===== config.mk =====
export PLATFORM = asap7
export DESIGN_NAME = pipeline_stage_decode
export DESIGN_NICKNAME = d
export VERILOG_FILES = /design/src/rtl/pipeline_stage_decode.sv
export SDC_FILE = /design/constraint.sdc
export NUM_CORES = 2
export LEC_CHECK = 0
export ABC_AREA = 0
export BUFFER_PORTS_ARGS = -buffer_cell BUFx4_ASAP7_75t_R
export CAP_MARGIN = 15
export CORE_UTILIZATION = 30
export CORNER = BC
export CTS_CLUSTER_DIAMETER = 15
export DETAILED_ROUTE_END_ITERATION = 8
export SETUP_SLACK_MARGIN = 50.0
export SYNTH_ARGS = -nofsm -noshare
export SYNTH_HDL_FRONTEND = slang
export SYNTH_SLANG_ARGS = --single-unit

===== constraint.sdc =====
# times in ps, capacitances in fF
create_clock -name clock -period 230 [get_ports clock]
set_input_delay 46 -clock clock [delete_from_list [all_inputs] [get_ports clock]]
set_output_delay 46 -clock clock [all_outputs]
set_load 0.5 [all_outputs]

===== src/rtl/pipeline_stage_decode.sv =====
// Decode stage: field extraction, register file, load-use stall
// and epoch-based squashing of wrong-path instructions.
module pipeline_stage_decode (
    input  logic        clock,
    input  logic        reset,
    input  logic [31:0] fetchPc,
    input  logic        fetchEpoch,
    input  logic [31:0] fetchInstruction,
    input  logic        jumpEnabled,
    input  logic        wbEnable,
    input  logic [4:0]  wbIndex,
    input  logic [31:0] wbValue,
    output logic        stallOnDecode,
    output logic        decValid,
    output logic [31:0] decPc,
    output logic [31:0] decRsValue,
    output logic [31:0] decRtValue,
    output logic [31:0] decImm,
    output logic [4:0]  decDest,
    output logic        decRegWrite,
    output logic        decIsLoad,
    output logic        decIsStore,
    output logic        decIsBranch,
    output logic [5:0]  decOpcode,
    output logic [5:0]  decFunct
);

    logic [31:0] rf_q [32];
    logic        epoch_q;

    logic        valid_q, valid_d;
    logic [31:0] pc_q, rsv_q, rtv_q, imm_q;
    logic [31:0] rsv_d, rtv_d, imm_d;
    logic [4:0]  dest_q, dest_d;
    logic        wr_q, wr_d, ld_q, ld_d, st_q, st_d, br_q, br_d;
    logic [5:0]  op_q, fn_q;

    logic [5:0]  op;
    logic [4:0]  rs, rt, rd;
    logic [5:0]  fn;
    logic [15:0] imm;
    logic        wr_c, ld_c, st_c, br_c, reads_rt;
    logic        live, hazard;

    assign op  = fetchInstruction[31:26];
    assign rs  = fetchInstruction[25:21];
    assign rt  = fetchInstruction[20:16];
    assign rd  = fetchInstruction[15:11];
    assign fn  = fetchInstruction[5:0];
    assign imm = fetchInstruction[15:0];

    // Classify the opcode; no-write instructions carry dest 0
    always_comb begin
        dest_d   = rt;
        wr_c     = 1'b1;
        ld_c     = 1'b0;
        st_c     = 1'b0;
        br_c     = 1'b0;
        reads_rt = 1'b0;
        case (op)
            6'h00: begin
                dest_d   = rd;
                reads_rt = 1'b1;
            end
            6'h23: ld_c = 1'b1;
            6'h2B: begin
                st_c     = 1'b1;
                wr_c     = 1'b0;
                dest_d   = 5'd0;
                reads_rt = 1'b1;
            end
            6'h04, 6'h05: begin
                br_c     = 1'b1;
                wr_c     = 1'b0;
                dest_d   = 5'd0;
                reads_rt = 1'b1;
            end
            default: ;
        endcase
    end

    // Register reads with same-cycle writeback bypass; r0 is hardwired
    always_comb begin
        rsv_d = rf_q[rs];
        rtv_d = rf_q[rt];
        if (wbEnable && wbIndex == rs) rsv_d = wbValue;
        if (wbEnable && wbIndex == rt) rtv_d = wbValue;
        if (rs == 5'd0) rsv_d = 32'd0;
        if (rt == 5'd0) rtv_d = 32'd0;
    end

    assign imm_d = {{16{imm[15]}}, imm};

    assign live = (fetchEpoch == epoch_q) && !jumpEnabled;

    assign hazard = live && valid_q && ld_q && (dest_q != 5'd0)
                    && ((dest_q == rs) || (reads_rt && dest_q == rt));

    assign stallOnDecode = hazard && !reset;

    // Issue only live, hazard-free instructions; otherwise a bubble
    always_comb begin
        valid_d = live && !hazard;
        wr_d    = valid_d && wr_c && (dest_d != 5'd0);
        ld_d    = valid_d && ld_c;
        st_d    = valid_d && st_c;
        br_d    = valid_d && br_c;
    end

    // Register file: single-cycle clear, r0 never written
    always_ff @(posedge clock) begin
        if (reset) begin
            for (int i = 0; i < 32; i++) rf_q[i] <= 32'd0;
        end else if (wbEnable && wbIndex != 5'd0) begin
            rf_q[wbIndex] <= wbValue;
        end
    end

    // Expected epoch flips after every redirect
    always_ff @(posedge clock) begin
        if (reset) epoch_q <= 1'b0;
        else if (jumpEnabled) epoch_q <= ~epoch_q;
    end

    // Decode result register; bubbles still carry the PC
    always_ff @(posedge clock) begin
        if (reset) begin
            valid_q <= 1'b0;
            pc_q    <= 32'd0;
            rsv_q   <= 32'd0;
            rtv_q   <= 32'd0;
            imm_q   <= 32'd0;
            dest_q  <= 5'd0;
            wr_q    <= 1'b0;
            ld_q    <= 1'b0;
            st_q    <= 1'b0;
            br_q    <= 1'b0;
            op_q    <= 6'd0;
            fn_q    <= 6'd0;
        end else begin
            valid_q <= valid_d;
            pc_q    <= fetchPc;
            rsv_q   <= rsv_d;
            rtv_q   <= rtv_d;
            imm_q   <= imm_d;
            dest_q  <= dest_d;
            wr_q    <= wr_d;
            ld_q    <= ld_d;
            st_q    <= st_d;
            br_q    <= br_d;
            op_q    <= op;
            fn_q    <= fn;
        end
    end

    assign decValid    = valid_q;
    assign decPc       = pc_q;
    assign decRsValue  = rsv_q;
    assign decRtValue  = rtv_q;
    assign decImm      = imm_q;
    assign decDest     = dest_q;
    assign decRegWrite = wr_q;
    assign decIsLoad   = ld_q;
    assign decIsStore  = st_q;
    assign decIsBranch = br_q;
    assign decOpcode   = op_q;
    assign decFunct    = fn_q;

endmodule


==> impl_metrics.csv <==
group,metric,value,unit
run_status,status,"finished with violations",
run_status,violations,"negative setup slack",
timing,finClkSkew,11.0,ps
timing,finalCriticalPeriod,315,ps
routing,m2_length,11800,um
yosys,synth_warnings,1,
die,dieArea,3370,um2
cts,clock_sinks,1121,
grt,grt_max_degree,64,
finish,antenna_cells,0,
setup_path,path_class,"reg2out",
timing,setup_tns,-85.2,ps
timing,rsz0062_at_grt,"yes",
timing,period_share,137,%
placed_design,place.gp.congestion,0.624,
setup_path,worst-path-max-fanout,4,
power,p_switching,4.66,mW
yosys,synth-seq-cells,1121,
finish,final_area,1090,um2
run,maxCapViolCount,0,
finish,nets,8310,
yosys,synth_comb_area_leader,"compound AO/OA/AOI/OAI gates",
finish,layout.cells.non_filler,8875,
setup_path,cp.required,184,ps
power,irDropWorstVdd,9.68,mV
routing,top_layer,"M7",
placed_design,numPortBuffers,256,
placed_design,place_area,1020,um2
routing,drc,0,
die,core,3130,um2
timing,tightest_slew,142,ps
die,initial_core_util,30.1,%
power,p_int,13.4,mW
yosys,synth_cells,7610,
finish,multi_input_area,521,um2
grt,grt_usage,11.8,%
finish,ff_latch_area,327,um2
yosys,avgSynthCellArea,0.124,um2
routing,vias,82200,
setup_path,path_cells,"XNOR2x2, OR3x1, OR4x1, OA31x2, OR2x2, INVx2, BUFx6f",
placed_design,dpl.hpwl,24700,um
routing,dr_wl_m3,16700,um
die,die_y,58.0,um
power,clkPwrFrac,40.0,%
cts,cts-root-buf,"BUFx16f",
finish,fin_util,34.9,%
power,p_seq_share,42.6,%
routing,drtAntennaViolNets,0,
timing,finalSetupViolCount,1,
setup_path,crit_slowest_cell,"DFFHQNx2",
routing,drt_pass1_iterations,5,
cts,cts.htree.levels,2,
timing,worst_slack,-85.2,ps
power,power.leakage,817,nW
routing,drt_iter0_drc,2069,
routing,wirelength,35200,um
die,rows,207,
routing,routedWlPerCell,3.97,um
die,io_pins,257,
finish,fill_cells,13600,
power,power_density,16500,nW/um2
placed_design,placedCellCount,8461,
yosys,syn-cell-area,941,um2
grt,grt_pass1_wl,47400,um
yosys,synthXorXnorAreaFrac,0.376,%
setup_path,cp.arrival,269,ps
yosys,synth_compound_area_share,40.2,%
cts,cts_buffer_depth,3,
grt,first_global_vias,67300,
die,die_w,58.0,um
finish,syn_to_final_growth,15.9,%
setup_path,critPathCaptureType,"primary output",
cts,clock_latency,87,ps
yosys,yosysUniqueCellTypes,36,
power,p_comb_share,17.3,%
yosys,synth_nets,7716,
cts,cts_tree,"done",
yosys,synthAdderAreaFrac,0,%
timing,max_freq,3.17,GHz
routing,m4_length,5600,um
timing,finalHoldViolations,0,
yosys,synthSimpleGateAreaFrac,14.4,%
cts,numCtsBuffers,61,
hold_path,hp-class,"in2reg",
cts,clk_pin_slew_worst_paths,14,ps
timing,drv_slew,0,
timing,slew_headroom,55.6,%
setup_path,crit_path_max_incr_delay,49,ps
routing,vias_per_cell,9.26,
timing,holdWs,7.47,ps
power,switching_share,25.9,%
finish,drive_gt1_share,48.2,%
setup_path,crit_path_start_kind,"flop",
yosys,yosysSeqAreaShare,34.7,%
grt,grt_overflow_total,0,
## area by class of cell
cell class | instances | area share [%]
inverter | 646 | 2.71
tap | 623 | 1.67
clock buffer | 97 | 3.03
timing repair buffer | 1428 | 14.7
timing repair inverter | 3 | 0.0267
sequential | 1121 | 30.0
clock inverter | 14 | 0.154
multi-input combinational | 4943 | 47.7
## Yosys cell counts
cell type | instances | area, um2
AOI21x1 | 22 | 2.57
XNOR2x2 | 21 | 3.37
AND4x2 | 1 | 0.117
AOI22x1 | 62 | 9.04
OA31x2 | 14 | 3.06
AND3x1 | 88 | 7.70
INVx1 | 643 | 28.1
OA21x2 | 1229 | 125
AND2x2 | 269 | 23.5
OAI21x1 | 730 | 85.1
OR2x2 | 60 | 5.25
NAND2x1 | 789 | 69.0
AO21x1 | 226 | 19.8
BUFx2 | 757 | 55.2
NOR2x2 | 1 | 0.146
AOI211x1 | 19 | 3.32
OA211x2 | 705 | 82.2
AO221x1 | 32 | 4.67
NOR2x1 | 59 | 5.16
OAI22x1 | 2 | 0.292
BUFx6f | 9 | 1.31
AO33x2 | 4 | 0.583
AO21x2 | 2 | 0.204
AO32x1 | 351 | 40.9
BUFx4f | 6 | 0.700
OR4x1 | 89 | 9.08
DFFHQNx1 | 1121 | 327
BUFx3 | 129 | 11.3
AOI221x1 | 4 | 0.816
OR3x1 | 94 | 8.22
AND5x1 | 1 | 0.117
XNOR2x1 | 1 | 0.175
AO22x1 | 5 | 0.656
OR5x1 | 52 | 6.07
INVx2 | 3 | 0.175
AND4x1 | 10 | 1.02
## per-layer routing
metal	global-route usage [%]	vias to the layer above
M1	-	28100
M2	26.6	45900
M3	24.0	7489
M4	4.58	733
M5	2.25	30
M6	0.0548	8
M7	0.0441	-
## cell usage in the layout (no fill, tap or decap), drive strengths merged, types with 32 or more instances in the layout
master	netlist	final
AND2	269	270
OA21	1229	1229
OA211	705	705
OR3	94	94
NAND2	789	789
DFFHQN	1121	1121
INV	646	662
AOI22	62	62
AND3	88	88
OR4	89	89
AO32	351	351
OR2	60	60
BUF	901	1525
NOR2	60	60
AO221	32	32
AO21	228	228
OR5	52	52
OAI21	730	730
## critical path, delay by kind of cell, from the launching register on
family | cells | cell delay, ps
buffers and inverters | 2 | 19
xor gates and xnor gates | 1 | 28
and+or+nand+nor | 3 | 67
DFF | 1 | 49
AOI/OAI and AO/OA | 1 | 21
## final timing paths
path	start	to	slack, ps	depth (start not counted)
max	decDest[0]	stallOnDecode	-85	7
min	wbValue[25]	rf_q[21][25]	7	2
max reg2reg	rf_q[25][30]	decRsValue[30]	39	6
min reg2reg	rf_q[1][28]	rf_q[1][28]	46	2
## per-stage QoR
stage,setup slack (ps),total power [mW]
global route,-93.4,18.3
floorplan,4.46,9.94
detailed placement,-53.6,10.7
global placement,-53.4,10.7
finish,-85.2,18.0
CTS,-97.5,17.8
## repair_timing
action,in CTS,in global routing
pin swaps,23,66
resized for setup,267,213
gates cloned,3,19
setup buffers,33,56
hold buffers,192,0
endpoints found under the hold margin,600,0
endpoints found under the setup margin,169,219
## power groups by stage
| stage | clock network [mW] | logic (mW) | registers, mW |
|---|---|---|---|
| 2_1_floorplan | 0 | 2.06 | 7.88 |
| 3_3_place_gp | 0 | 2.80 | 7.92 |
| 3_5_place_dp | 0 | 2.82 | 7.92 |
| 4_1_cts | 7.20 | 2.94 | 7.69 |
| 5_1_grt | 7.41 | 3.18 | 7.68 |
| 6_report | 7.22 | 3.12 | 7.68 |
## kinds of logic after synthesis
kind of cell	after synthesis
XOR/XNOR	22
AND/OR/NAND/NOR	1513
AO/OA/AOI/OAI	3407
buffers and inverters	1547
flip-flops	1121
## registers in the layout, summed over array words and instances (netlist names), 5 cells and up
register and count:
decDest 5, decRsValue 32, decOpcode 6, decImm 16, rf_q 992, decPc 32, decRtValue 32
No activity file was read; power rests on OpenSTA's default activity.
